$ cat src/rtl/shifter_pkg.sv
// rtl/shifter_pkg.sv - op encodings and shift-level placement helpers for pipelined_shifter
package shifter_pkg;

   typedef enum logic [1:0] {
      OP_SLL = 2'b00,
      OP_ROR = 2'b01,
      OP_SRL = 2'b10,
      OP_SRA = 2'b11
   } op_e;

   function automatic int level_stage(input int level, input int stages, input int levels);
      return (level * stages) / levels;
   endfunction

   // Lowest level owned by a stage; a stage index past the end yields levels.
   function automatic int stage_first_level(input int stage, input int stages, input int levels);
      int first;
      first = levels;
      for (int j = levels - 1; j >= 0; j--) begin
         if (level_stage(j, stages, levels) >= stage) first = j;
      end
      return first;
   endfunction

endpackage

$ cat src/rtl/shift_stage.sv
// rtl/shift_stage.sv - one pipeline stage: shift levels FIRST_LEVEL..LAST_LEVEL plus its register slice
// SHIFTER_ROTATE_EN enables rotate-right on op 01; otherwise op 01 shifts left.
module shift_stage
   import shifter_pkg::*;
#(
   parameter int DATA_WIDTH  = 32,
   parameter int TAG_WIDTH   = 5,
   parameter int FIRST_LEVEL = 0,
   parameter int LAST_LEVEL  = 0,
   localparam int AMT_WIDTH  = $clog2(DATA_WIDTH)
) (
   input  logic                  clk,
   input  logic                  rst_n,
   input  logic                  load,
   input  logic                  prev_valid,
   input  logic [DATA_WIDTH-1:0] prev_data,
   input  logic [AMT_WIDTH-1:0]  prev_amt,
   input  op_e                   prev_op,
   input  logic [TAG_WIDTH-1:0]  prev_tag,
   output logic                  valid,
   output logic [DATA_WIDTH-1:0] data,
   output logic [AMT_WIDTH-1:0]  amt,
   output op_e                   op,
   output logic [TAG_WIDTH-1:0]  tag
);

   logic [DATA_WIDTH-1:0] shifted;
`ifdef SHIFTER_ROTATE_EN
   logic [2*DATA_WIDTH-1:0] wrap;
`endif

   // SRA keeps the MSB at the sign value, so later levels still fill correctly.
   always_comb begin
      shifted = prev_data;
`ifdef SHIFTER_ROTATE_EN
      wrap = '0;
`endif
      for (int j = FIRST_LEVEL; j <= LAST_LEVEL; j++) begin
         if (prev_amt[AMT_WIDTH'(j)]) begin
            case (prev_op)
               OP_SRL: shifted = shifted >> (2 ** j);
               OP_SRA: shifted = $signed(shifted) >>> (2 ** j);
`ifdef SHIFTER_ROTATE_EN
               OP_ROR: begin
                  wrap    = {shifted, shifted} >> (2 ** j);
                  shifted = wrap[DATA_WIDTH-1:0];
               end
`endif
               default: shifted = shifted << (2 ** j);
            endcase
         end
      end
   end

   always_ff @(posedge clk or negedge rst_n) begin
      if (!rst_n) begin
         valid <= 1'b0;
         data  <= '0;
         amt   <= '0;
         op    <= OP_SLL;
         tag   <= '0;
      end else if (load) begin
         valid <= prev_valid;
         if (prev_valid) begin
            data <= shifted;
            amt  <= prev_amt;
            op   <= prev_op;
            tag  <= prev_tag;
         end
      end
   end

endmodule

$ cat src/rtl/pipelined_shifter.sv
// rtl/pipelined_shifter.sv - STAGES-deep barrel shifter with valid/ready flow control and tag pass-through
// SHIFTER_ROTATE_EN (in shift_stage) selects rotate-right for op 01.
module pipelined_shifter
   import shifter_pkg::*;
#(
   parameter int DATA_WIDTH = 32,
   parameter int STAGES     = 2,
   parameter int TAG_WIDTH  = 5,
   localparam int LEVELS    = $clog2(DATA_WIDTH)
) (
   input  logic                  clk,
   input  logic                  rst_n,
   input  logic                  in_valid,
   output logic                  in_ready,
   input  logic [DATA_WIDTH-1:0] in_a,
   input  logic [LEVELS-1:0]     in_b,
   input  logic [1:0]            in_op,
   input  logic [TAG_WIDTH-1:0]  in_tag,
   output logic                  out_valid,
   input  logic                  out_ready,
   output logic [DATA_WIDTH-1:0] out_result,
   output logic [TAG_WIDTH-1:0]  out_tag
);

   // Index 0 is the request port, index i+1 is the register of stage i.
   logic [STAGES:0]       v_c;
   logic [DATA_WIDTH-1:0] d_c [STAGES+1];
   logic [LEVELS-1:0]     a_c [STAGES+1];
   op_e                   o_c [STAGES+1];
   logic [TAG_WIDTH-1:0]  t_c [STAGES+1];
   logic [STAGES-1:0]     adv;
   logic [STAGES-1:0]     load;
   logic                  unused_tail;

   assign v_c[0] = in_valid;
   assign d_c[0] = in_a;
   assign a_c[0] = in_b;
   assign o_c[0] = op_e'(in_op);
   assign t_c[0] = in_tag;

   for (genvar i = 0; i < STAGES; i++) begin : g_stage
      localparam int FIRST = stage_first_level(i, STAGES, LEVELS);
      localparam int LAST  = stage_first_level(i + 1, STAGES, LEVELS) - 1;

      // A stage's content moves on if the consumer takes it or any later stage has a hole.
      if (i == STAGES - 1) begin : g_tail
         assign adv[i] = out_ready;
      end else begin : g_body
         assign adv[i] = out_ready | ~(&v_c[STAGES:i+2]);
      end

      shift_stage #(
         .DATA_WIDTH (DATA_WIDTH),
         .TAG_WIDTH  (TAG_WIDTH),
         .FIRST_LEVEL(FIRST),
         .LAST_LEVEL (LAST)
      ) u_stage (
         .clk       (clk),
         .rst_n     (rst_n),
         .load      (load[i]),
         .prev_valid(v_c[i]),
         .prev_data (d_c[i]),
         .prev_amt  (a_c[i]),
         .prev_op   (o_c[i]),
         .prev_tag  (t_c[i]),
         .valid     (v_c[i+1]),
         .data      (d_c[i+1]),
         .amt       (a_c[i+1]),
         .op        (o_c[i+1]),
         .tag       (t_c[i+1])
      );
   end

   assign load        = ~v_c[STAGES:1] | adv;
   assign in_ready    = load[0];
   assign out_valid   = v_c[STAGES];
   assign out_result  = d_c[STAGES];
   assign out_tag     = t_c[STAGES];
   assign unused_tail = ^{a_c[STAGES], o_c[STAGES]};

endmodule

$ cat config.mk
export PLATFORM = ihp-sg13g2
export DESIGN_NAME = pipelined_shifter
export DESIGN_NICKNAME = d
export VERILOG_FILES = /design/src/rtl/shifter_pkg.sv /design/src/rtl/shift_stage.sv /design/src/rtl/pipelined_shifter.sv
export SDC_FILE = /design/constraint.sdc
export NUM_CORES = 1
export LEC_CHECK = 0
export BUFFER_PORTS_ARGS = -buffer_cell sg13g2_buf_2
export CAP_MARGIN = 20
export CELL_PAD_IN_SITES_DETAIL_PLACEMENT = 1
export CELL_PAD_IN_SITES_GLOBAL_PLACEMENT = 2
export CORE_ASPECT_RATIO = 0.75
export CORE_MARGIN = 20
export CORE_UTILIZATION = 40
export CTS_CLUSTER_DIAMETER = 80
export DETAILED_ROUTE_END_ITERATION = 10
export GPL_TIMING_DRIVEN = 0
export PLACE_DENSITY_LB_ADDON = 0.1
export SKIP_LAST_GASP = 1
export SYNTH_ARGS = -nofsm -noshare
export SYNTH_HDL_FRONTEND = slang
export SYNTH_SLANG_ARGS = --single-unit
$ cat constraint.sdc
create_clock -name clk -period 1.4 [get_ports clk]
set_input_delay 0.42 -clock clk [delete_from_list [all_inputs] [get_ports clk]]
set_output_delay 0.42 -clock clk [all_outputs]
set_load 0.03 [all_outputs]
# [Yosys cells after proc, flatten, opt, wreduce, memory -nomap -nowiden]
# Index checks and enable logic that the tools add are counted.
[totals] ff_bits=83 latch_bits=0 n_memories=0 ram_bits=0 wordCells=28 inputBits=48 mem_bits_ro=0 output_inout_bits=39
[classes] n_bitwise=4 n_reduce_logical=2 mux=10 eq_ne=4 multipliers=0 addsub=0 n_shift=0 div=0 n_lt_le_gt_ge=0
[op_table] operator="32-bit one-hot mux with 2 select lines" n=5
[op_table] operator="32-bit two-way mux" n=5
[op_table] operator="2-bit == test, second input constant" n=4
[op_table] operator="2-bit AND reduction" n=2
[op_table] operator="2-bit inverter" n=1
[op_table] operator="2-bit bitwise OR" n=1
[op_table] operator="1-bit inverter" n=1
[op_table] operator="1-bit bitwise OR" n=1

# [Depth between registers and ports, before layout]
# Gate-level depths: netlist of the first run.
[logic_depth] depth_word=7 depth_mapped=9 mapped_depth_nobuf=5

# [Modules after synthesis]
# Synthesis of the first run repeated with hierarchy kept, for this count alone.
[unflattened] hier_cells=872 hier_area_um2=13460.2
[by_module_without_submodules] mod="shift_stage at g_stage[0].u_stage" instances=1 seq_area_each_um2=2204.5 cells_each=562 area_per_inst_um2=8237.6
[by_module_without_submodules] mod="shift_stage at g_stage[1].u_stage" instances=1 seq_area_each_um2=2204.5 cells_each=308 area_per_inst_um2=5200.8
[by_module_without_submodules] mod="pipelined_shifter" instances=1 seq_area_each_um2=0.0 cells_each=2 area_per_inst_um2=21.8

# [Worst setup path after synthesis of the first run]
# No wires, ideal clock.
[synth_path] path_type="in2reg" from="in in_op[1]" to="reg g_stage[0].u_stage.data[5]" t_required_ns=1.278 stages=7 setup_slack_ns=0.083 t_arrival_ns=1.195 path_buffers=2 setup_ns=0.122 path_cell_list="buf_16 -> buf_16 -> mux2_1 -> mux4_1 -> a221oi_1 -> a21oi_1 -> mux2_1"
[synth_via] elab_chain_cells=7 elab_cells_between_ends=8 classes_between="eq/ne: 2; mux: 6"
[synth_lines] item="from (decl)" line_no="pipelined_shifter.sv:17" source="input logic [1:0] in_op,"
[synth_lines] item="2-bit == test" line_no="shift_stage.sv:40" source="case (prev_op)"
[synth_lines] item="32-bit one-hot mux with 2 select lines" line_no="shift_stage.sv:40"
[synth_lines] item="32-bit two-way mux" line_no="shift_stage.sv:39" source="if (prev_amt[AMT_WIDTH'(j)]) begin"
[synth_lines] item="32-bit one-hot mux with 2 select lines" line_no="shift_stage.sv:40"
[synth_lines] item="32-bit two-way mux" line_no="shift_stage.sv:39"
[synth_lines] item="32-bit one-hot mux with 2 select lines" line_no="shift_stage.sv:40"
[synth_lines] item="32-bit two-way mux *" line_no="shift_stage.sv:39"
[synth_lines] item="to (signal assigned)" line_no="shift_stage.sv:65" source="data <= shifted;"
[synth_lines] item="to (decl)" line_no="shift_stage.sv:21" source="output logic [DATA_WIDTH-1:0] data,"
# Every way passes the cells marked *; elsewhere a longest branch is shown, timed or not.
# A chain may end at the register's enable or synchronous reset.

# [Final worst setup path of the first run]
[layout_path] from="in in_b[0]" to="reg g_stage[0].u_stage.data[12]"
[layout_via] elab_chain_cells=5
[layout_lines] item="from (decl)" line_no="pipelined_shifter.sv:16" source="input logic [LEVELS-1:0] in_b,"
[layout_lines] item="32-bit two-way mux *" line_no="shift_stage.sv:39"
[layout_lines] item="32-bit one-hot mux with 2 select lines" line_no="shift_stage.sv:40"
[layout_lines] item="32-bit two-way mux *" line_no="shift_stage.sv:39"
[layout_lines] item="32-bit one-hot mux with 2 select lines" line_no="shift_stage.sv:40"
[layout_lines] item="32-bit two-way mux *" line_no="shift_stage.sv:39"
# Marks and branches as above.

==> flow_metrics.py, run 1 <==
metrics = {
    "placed_design": {
        "hpwl_um": 38700,
        "dpl_worst_slack_ns": -1.02,
        "routabilityCongestion": 0.534,
        "portBuffers": 58,
    },
    "setup_path": {
        "worstPathRequired_ns": 1.56,
        "path_class": "primary input to flip-flop",
        "endpoint_kind": "flip-flop",
        "cp-start-kind": "primary input",
        "crit_arrival_ns": 1.59,
        "path_max_fanout": 8,
    },
    "sta": {
        "hold_ws_ns": 0.284,
        "hold_viol_final": 0,
        "fmax_ghz": 0.701,
        "period_minus_slack_ns": 1.43,
        "setup_ws_ns": -0.0274,
        "rsz0062_at_grt": "yes",
        "fin_skew_ns": 0.00665,
        "tns_ns": -0.0626,
        "finalSetupViolCount": 4,
        "slew_headroom_pct": 87.3,
        "fin_crit_sh_pct": 102,
        "tightest_slew_ns": 0.318,
        "drv_fanout": 1,
        "slew_viol_final": 0,
    },
    "grt": {
        "globalRoute.totalOverflow": 0,
        "grt_pass1_vias": 8085,
        "grt_pass1_wl_um": 67000,
        "grt_use_total_pct": 12.3,
        "grt_max_degree": 17,
        "antenna_found_initial": 0,
    },
    "yosys": {
        "postSynthCellCount": 889,
        "syn_area_per_cell_um2": 15.0,
        "synthTopCellsByArea": "dfrbpq_1 29%, mux2_1 16%, mux4_1 8.0%, o21ai_1 7.5%, a21oi_1 5.7%",
        "ys_ff_latch": 80,
        "ys_seq_area_share_pct": 29.4,
        "syn_area_um2": 13300,
        "yosys.area.top_type_share_pct": 29.4,
        "yosysTopAreaCell": "dfrbpq_1",
        "syn_nets": 937,
        "synth.most_common_cell": "mux2_1",
        "ys.flop_type": "dfrbpq_1",
        "ys_warn_count": 1,
        "post_synth_num_cell_types": 30,
        "synthTopCellsByCount": "115 x mux2_1, 110 x o21ai_1, 84 x a21oi_1",
    },
    "run_status": {
        "status": "finished, violations left",
        "violations": "max-fanout violations, negative setup slack",
    },
    "pwr": {
        "clkPwrFrac_pct": 26.3,
        "p_seq_share_pct": 42.6,
        "p_comb_share_pct": 31.1,
        "p_sw_w": 0.00267,
        "switching_share_pct": 28.5,
        "powerDensity_nw_per_um2": 589,
        "p_int_w": 0.00669,
        "leakage_nw": 1060,
        "peakVddDrop_v": 0.0108,
    },
    "clock_tree": {
        "cts_max_level": 4,
        "cts_buffers": 17,
        "cts.sinks": 80,
        "cts_tree": "done",
        "cts_buffer_depth": 2,
        "clk_pin_slew_worst_paths_ns": 0.03,
        "root_buffer": "buf_8",
        "clock_latency_ns": 0.29,
        "cts.hold.buffers_added": 0,
    },
    "finish": {
        "drive_gt1_share_pct": 21.7,
        "nets": 1121,
        "antenna_cells": 0,
        "syn2layout_area_growth_pct": 19.2,
    },
    "run": {
        "maxCapViolations": 0,
    },
    "floorplanning": {
        "start_util_pct": 40.9,
        "coreArea_um2": 32600,
        "dieWidth_um": 251,
        "rows": 41,
        "taps": 0,
        "die-area_um2": 49700,
        "dieHeight_um": 198,
        "ios": 87,
    },
    "drt": {
        "firstDrtPassIters": 5,
        "drc": 0,
        "routed_wl_um": 46300,
        "vias": 7551,
        "post_drt_wl_per_cell_um": 43.2,
        "ant_nets": 0,
        "drt_iter0_drc": 462,
        "viasPerCell": 7.05,
    },
    "min_path": {
        "hold_path_class": "flip-flop to flip-flop",
    },
}
## worst max-delay path, stage by stage
cell      delay, ns
buf_8          0.06
buf_4          0.11
buf_1          0.23
or2_1          0.14
o21ai_1        0.06
o21ai_1        0.27
a221oi_1       0.18
o21ai_1        0.11
## routing by layer
metal	GRT usage [%]	routed length, um
Metal2	23.9	19200
Metal3	24.1	25000
Metal4	0.291	1410
Metal5	0.604	774
## placed cells by master (no fill, tap or decap), drive strengths merged
| cell | Yosys | layout |
|---|---|---|
| a21o | 18 | 18 |
| a21oi | 85 | 85 |
| a221oi | 18 | 18 |
| a22oi | 50 | 50 |
| and2 | 13 | 13 |
| and3 | 4 | 4 |
| buf | 142 | 324 |
| dfrbpq | 80 | 80 |
| inv | 33 | 33 |
| mux2 | 115 | 115 |
| mux4 | 28 | 28 |
| nand2 | 64 | 64 |
| nand2b | 9 | 9 |
| nand3 | 6 | 6 |
| nand3b | 3 | 3 |
| nor2 | 58 | 58 |
| nor2b | 25 | 25 |
| nor3 | 13 | 13 |
| nor4 | 4 | 4 |
| o21ai | 110 | 110 |
| or2 | 11 | 11 |
## power groups by stage
| stage | Clock, W | Sequential, W | Combinational (W) |
|---|---|---|---|
| after floorplan | 0 | 0.00391 | 0.00179 |
| after global placement | 0 | 0.00400 | 0.00255 |
| after detailed placement | 0 | 0.00401 | 0.00272 |
| after CTS | 0.00248 | 0.00399 | 0.00282 |
| after global routing | 0.00256 | 0.00404 | 0.00311 |
| final | 0.00246 | 0.00399 | 0.00291 |
## through the flow
stage | utilization [%] | area [um^2] | power [W] | instances
after floorplan | - | 13300 | 0.00570 | 889
after global placement | 42.5 | 13900 | 0.00654 | 947
after detailed placement | 44.7 | 14600 | 0.00673 | 1046
after CTS | 48.1 | 15700 | 0.00929 | 1066
after global routing | 48.8 | 15900 | 0.00971 | 1071
final | 48.8 | 15900 | 0.00935 | 1071
## area by class of cell
cell class                      count  area [um^2]
Buffer                            142         1560
Clock buffer                       17          749
Fill cell                        2247        16700
Inverter                           33          196
Multi-Input combinational cell    634         7760
Sequential cell                    80         3920
Timing Repair Buffer              165         1700
## final timing paths
check / startpoint / to / slack (ns) / depth (start not counted)
worst max-delay path: in_b[0] / g_stage[0].u_stage.data[12] / -0.03 / 8
max in group asynchronous: rst_n / g_stage[0].u_stage.data[11] / 0.10 / 5
worst max register to register: g_stage[0].u_stage.op[1] / g_stage[1].u_stage.data[29] / 0.06 / 11
min in group asynchronous: rst_n / g_stage[1].u_stage.data[26] / 0.68 / 3
worst min register to register: g_stage[1].u_stage.data[0] / g_stage[1].u_stage.data[0] / 0.28 / 2
worst min-delay path: g_stage[1].u_stage.data[0] / g_stage[1].u_stage.data[0] / 0.28 / 2
## cell families after synthesis
group                  after synthesis  synth area share, %
multiplexers                       143                 23.7
AO/OA/AOI/OAI                      281                 21.1
flip-flops                          80                 29.4
AND/OR/NAND/NOR                    210                 13.0
buffers and inverters              175                 12.8
## state kept, by name (all words and copies together), names as in the netlist
register               flops
g_stage.u_stage.valid      2
g_stage.u_stage.tag       10
g_stage.u_stage.amt        2
g_stage.u_stage.op         2
g_stage.u_stage.data      64
## what timing repair did
action                                 CTS  global route
endpoints found under the hold margin    0             0
setup buffers                            3             5
pin swaps                                9            12
gates resized for setup                 83            32
cloned                                   0             0
setup endpoints to repair               80            53
No activity file was read; power rests on OpenSTA's default activity.
==> run 2: changes to the inputs <==
- ABC_AREA: default -> 1
- CORE_UTILIZATION: 40 -> 36
==> flow_metrics.py, run 2 <==
metrics = {
    "run_status": {
        "status": "finished, violations left",
        "violations": "max-fanout violations",
    },
    "yosys": {
        "ys_warn_count": 1,
        "ys_ff_latch": 80,
        "synth.most_common_cell": "nand2_1",
        "syn_area_um2": 11500,
        "syn_area_per_cell_um2": 12.1,
        "synthTopCellsByArea": "dfrbpq_1 34%, nand2_1 14%, nand3_1 11%, o21ai_1 7.3%, nor2_1 5.3%",
        "syn_nets": 993,
        "ys_seq_area_share_pct": 34.2,
        "ys.flop_type": "dfrbpq_1",
        "yosys.area.top_type_share_pct": 34.2,
        "yosysTopAreaCell": "dfrbpq_1",
        "synthTopCellsByCount": "228 x nand2_1, 139 x nand3_1, 92 x o21ai_1",
        "post_synth_num_cell_types": 28,
        "postSynthCellCount": 945,
    },
    "placed_design": {
        "routabilityCongestion": 0.517,
        "dpl_worst_slack_ns": -1.13,
        "portBuffers": 84,
        "hpwl_um": 32600,
    },
    "sta": {
        "rsz0062_at_grt": "yes",
        "tightest_slew_ns": 0.253,
        "fin_crit_sh_pct": 96.9,
        "period_minus_slack_ns": 1.36,
        "slew_viol_final": 0,
        "hold_ws_ns": 0.287,
        "setup_ws_ns": 0.0432,
        "drv_fanout": 1,
        "fin_skew_ns": 0.00821,
        "hold_viol_final": 0,
        "tns_ns": 0,
        "slew_headroom_pct": 89.9,
        "fmax_ghz": 0.737,
        "finalSetupViolCount": 0,
    },
    "setup_path": {
        "path_max_fanout": 8,
        "crit_end": "g_stage[0].u_stage.data[23]",
        "crit_arrival_ns": 1.53,
        "endpoint_kind": "flip-flop",
        "timing.rr.end": "g_stage[0].u_stage.tag[3]",
        "path_class": "primary input to flip-flop",
        "crit_top_cell": "nand2_1",
        "reg2reg_setup_slack_ns": 0.07,
        "path_cells": "buf_16 -> buf_16 -> buf_8 -> buf_4 -> nand2_1 -> nand3_1 -> and2_2 -> nand2_1 -> nand3_1 -> buf_2 -> nand2_1 -> nand2_2 -> nor2b_2 -> nor2_1",
        "r2r-start": "g_stage[1].u_stage.valid",
        "critical_path.max_stage_delay_ns": 0.15,
        "critPathSlowestCell": "nand3_1",
        "cp-startpoint": "in_op[1]",
        "worstPathRequired_ns": 1.58,
        "cp-start-kind": "primary input",
        "ff2ff_path_depth": 9,
    },
    "pwr": {
        "p_total_w": 0.00958,
        "peakVddDrop_v": 0.0103,
        "leakage_nw": 1040,
        "powerDensity_nw_per_um2": 673,
    },
    "clock_tree": {
        "clock_latency_ns": 0.30,
        "root_buffer": "buf_8",
        "cts_buffer_depth": 2,
        "cts_max_level": 4,
        "cts.sinks": 80,
        "cts_tree": "done",
        "clk_pin_slew_worst_paths_ns": 0.03,
        "cts.hold.buffers_added": 0,
        "cts_buffers": 17,
    },
    "finish": {
        "largest_register_ffs": 64,
        "regArea_um2": 3920,
        "antenna_cells": 0,
        "syn2layout_area_growth_pct": 24.0,
        "reg_top3": "g_stage.u_stage.data (64), g_stage.u_stage.tag (10)",
        "nets": 1197,
        "drive_gt1_share_pct": 23.2,
        "largest_register": "g_stage.u_stage.data",
        "multi_input_area_um2": 6140,
        "finish.utilization_pct": 45.7,
        "fillers": 2345,
        "final_common_cell": "nand2_1",
        "final_cell_mix": "220 x nand2_1, 139 x nand3_1, 135 x buf_2",
    },
    "drt": {
        "viasPerCell": 6.04,
        "firstDrtPassIters": 5,
        "routed_wl_um": 38600,
        "drt_iter0_drc": 254,
        "vias": 6928,
        "drc": 0,
        "post_drt_wl_per_cell_um": 33.6,
        "ant_nets": 0,
    },
    "grt": {
        "antenna_found_initial": 0,
        "grt_pass1_wl_um": 57600,
        "globalRoute.totalOverflow": 0,
        "grt_max_degree": 17,
        "grt_pass1_vias": 7794,
        "grt_use_total_pct": 10.6,
    },
    "min_path": {
        "hold_path_class": "flip-flop to flip-flop",
    },
    "floorplanning": {
        "taps": 0,
        "ios": 87,
        "rows": 40,
        "start_util_pct": 36.8,
        "coreArea_um2": 31100,
        "dieWidth_um": 246,
        "die-area_um2": 47900,
        "dieHeight_um": 195,
    },
    "run": {
        "maxCapViolations": 0,
    },
}
-- run 2: worst min path at each step --
stage                                        to  slack [ns]                         from  cells past startpoint
finish              g_stage[1].u_stage.data[17]        0.29  g_stage[1].u_stage.data[17]                      2
global route          g_stage[0].u_stage.amt[3]        0.28                      in_b[3]                      3
CTS                   g_stage[0].u_stage.tag[1]        0.28                    in_tag[1]                      3
detailed placement  g_stage[1].u_stage.data[19]        0.28  g_stage[1].u_stage.data[19]                      2
global placement    g_stage[1].u_stage.data[19]        0.28  g_stage[1].u_stage.data[19]                      2
floorplan           g_stage[1].u_stage.data[10]        0.26  g_stage[1].u_stage.data[10]                      2
-- run 2: kinds of logic after synthesis --
group / count (synthesis) / share of synthesized area (%)
AND/OR/NAND/NOR: 528 / 37.5
AO/OA/AOI/OAI: 180 / 14.7
buffers and inverters: 152 / 12.8
flip-flops: 80 / 34.2
multiplexers: 5 / 0.791
-- run 2: report_power, final --
group          total (W)  internal [W]  switching, W
sequential       0.00415       0.00388      0.000266
combinational    0.00296       0.00111       0.00185
clock            0.00248       0.00171      0.000766
total            0.00958       0.00670       0.00288
-- run 2: cell type report --
class,count,area share [%]
sequential,80,27.5
multi-input combinational,713,43.2
buffer,93,7.76
clock buffer,17,5.27
timing repair buffer,185,13.6
inverter,59,2.70
-- run 2: critical path, delay by kind of cell --
kind | cells | cell delay [ns]
buf+inv | 5 | 0.44
simple gates | 9 | 0.66
-- run 2: what timing repair did --
action / CTS / global route
endpoints found under the setup margin: 70 / 65
gates resized for setup: 54 / 48
pin swaps: 15 / 27
setup buffers: 13 / 12
-- run 2: layer usage --
layer   up-vias  wire (um)  track usage (%)
Metal3      107      22000             22.2
Metal5        -        132                0
Metal1     3544          -                -
Metal4        9        482                0
Metal2     3268      16000             19.7
-- run 2: through the flow --
step | instance area (um^2) | std cells
2_1_floorplan | 11500 | 945
3_3_place_gp | 12200 | 1029
3_5_place_dp | 12800 | 1105
4_1_cts | 13900 | 1135
5_1_grt | 14200 | 1147
6_report | 14200 | 1147
==> run 3: changes to the inputs <==
- GPL_ROUTABILITY_DRIVEN: default -> 0
- REMOVE_ABC_BUFFERS: default -> 1
==> flow_metrics.py, run 3 (synthesis results as in run 2) <==
metrics = {
    "run": {
        "maxCapViolations": 0,
    },
    "sta": {
        "period_minus_slack_ns": 1.36,
        "hold_viol_final": 0,
        "tightest_slew_ns": 0.245,
        "fmax_ghz": 0.733,
        "slew_viol_final": 0,
        "finalSetupViolCount": 0,
        "slew_headroom_pct": 90.2,
        "fin_crit_sh_pct": 97.5,
        "fin_skew_ns": 0.00437,
        "setup_ws_ns": 0.0354,
        "drv_fanout": 1,
    },
    "setup_path": {
        "path_max_fanout": 8,
        "critical_path.max_stage_delay_ns": 0.18,
        "path_cells": "buf_2 -> inv_1 -> buf_1 -> buf_2 -> nor2_2 -> buf_4 -> nor2b_1 -> nor3_1 -> a22oi_1",
        "path_class": "primary input to flip-flop",
        "r2r-start": "g_stage[0].u_stage.valid",
        "worstPathRequired_ns": 1.56,
        "endpoint_kind": "flip-flop",
        "crit_arrival_ns": 1.52,
        "critPathSlowestCell": "buf_4",
        "cp-start-kind": "primary input",
        "crit_top_cell": "buf_2",
        "ff2ff_path_depth": 8,
        "reg2reg_setup_slack_ns": 0.07,
        "timing.rr.end": "g_stage[0].u_stage.data[28]",
    },
    "pwr": {
        "peakVddDrop_v": 0.00756,
        "powerDensity_nw_per_um2": 671,
        "leakage_nw": 1070,
    },
    "drt": {
        "vias": 6590,
        "routed_wl_um": 31700,
        "viasPerCell": 6.04,
        "firstDrtPassIters": 6,
        "drc": 0,
        "drt_iter0_drc": 281,
        "post_drt_wl_per_cell_um": 29.0,
        "ant_nets": 0,
    },
    "clock_tree": {
        "cts_buffer_depth": 2,
        "cts_buffers": 17,
        "clock_latency_ns": 0.29,
        "cts.sinks": 80,
        "cts_tree": "done",
        "cts_max_level": 4,
        "root_buffer": "buf_8",
        "clk_pin_slew_worst_paths_ns": 0.03,
    },
    "grt": {
        "grt_pass1_vias": 7230,
        "grt_pass1_wl_um": 50000,
        "grt_use_total_pct": 8.77,
        "grt_max_degree": 17,
        "globalRoute.totalOverflow": 0,
        "antenna_found_initial": 0,
    },
    "finish": {
        "reg_top3": "g_stage.u_stage.data (64), g_stage.u_stage.tag (10)",
        "drive_gt1_share_pct": 21.9,
        "antenna_cells": 0,
        "largest_register": "g_stage.u_stage.data",
        "final_common_cell": "nand2_1",
        "final_cell_mix": "213 x nand2_1, 139 x nand3_1, 100 x buf_2",
        "stdcell_count": 1091,
        "syn2layout_area_growth_pct": 20.0,
        "largest_register_ffs": 64,
        "nets": 1141,
    },
    "placed_design": {
        "hpwl_um": 25900,
        "dpl_worst_slack_ns": -1.32,
        "post-place-cells": 1052,
        "portBuffers": 86,
    },
    "floorplanning": {
        "dieHeight_um": 195,
        "ios": 87,
        "start_util_pct": 36.8,
        "dieWidth_um": 246,
        "rows": 40,
        "coreArea_um2": 31100,
        "die-area_um2": 47900,
        "taps": 0,
    },
    "run_status": {
        "status": "finished, violations left",
        "violations": "max-fanout violations",
    },
    "min_path": {
        "hp-start": "g_stage[1].u_stage.data[20]",
        "hold_end": "g_stage[1].u_stage.data[20]",
        "hold_path_class": "flip-flop to flip-flop",
        "hold_path_depth": 2,
    },
}
==> run 3: cell count changes in the layout (fill, tap and decap cells not counted), sizes merged <==
cell,before,now
buf,295,239
==> run 3: final cells by class <==
cell class	instances	area, um^2
inverter	59	385
timing repair buffer	222	2520
fill	2335	17400
sequential	80	3920
clock buffer	17	749
multi-input combinational	713	6200
==> run 3: repair_timing <==
action | CTS | global route
pin swaps | 17 | 21
hold buffers | 0 | 0
endpoints found under the setup margin | 64 | 57
setup buffers | 22 | 14
resized for setup | 112 | 53
==> run 3: worst max path at each step <==
stage                         start                          end  depth (start not counted)
final                       in_b[2]   g_stage[0].u_stage.data[5]                          9
after global routing        in_b[2]   g_stage[0].u_stage.data[5]                          9
after CTS                  in_op[1]  g_stage[0].u_stage.data[24]                         16
after detailed placement   in_op[1]  g_stage[0].u_stage.data[11]                         15
after global placement    out_ready  g_stage[0].u_stage.data[13]                          8
after floorplan           out_ready  g_stage[1].u_stage.data[23]                          5
==> run 3: metal layers <==
layer	vias up	wire length, um	global-route usage [%]
Metal4	0	266	0
Metal5	-	0	0
Metal2	3091	16800	20.9
Metal1	3432	-	-
Metal3	67	14700	14.8
==> run 3: worst max-delay path: cells and delay by family <==
family | cells | cell delay, ns
AOI/OAI and AO/OA | 1 | 0.09
buffers and inverters | 5 | 0.63
and+or+nand+nor | 3 | 0.38
==> run 3: through the flow <==
stage          util (%)  instance area (um^2)  hold WS, ns  setup TNS (ns)  power (W)
6_report           44.2                 13800        0.286               0    0.00925
5_1_grt            44.2                 13800        0.300        -0.00913    0.00970
4_1_cts            42.9                 13300        0.291         -0.0134    0.00922
3_5_place_dp       38.5                 12000        0.281          -54.37    0.00661
3_3_place_gp       35.8                 11200        0.277         -107.03    0.00643
2_1_floorplan         -                 10400        0.271          -33.71    0.00555
==> run 3: power by group <==
part           switching (W)  total, W  internal [W]
sequential          0.000257   0.00414       0.00389
clock               0.000754   0.00246       0.00171
combinational        0.00167   0.00264      0.000968
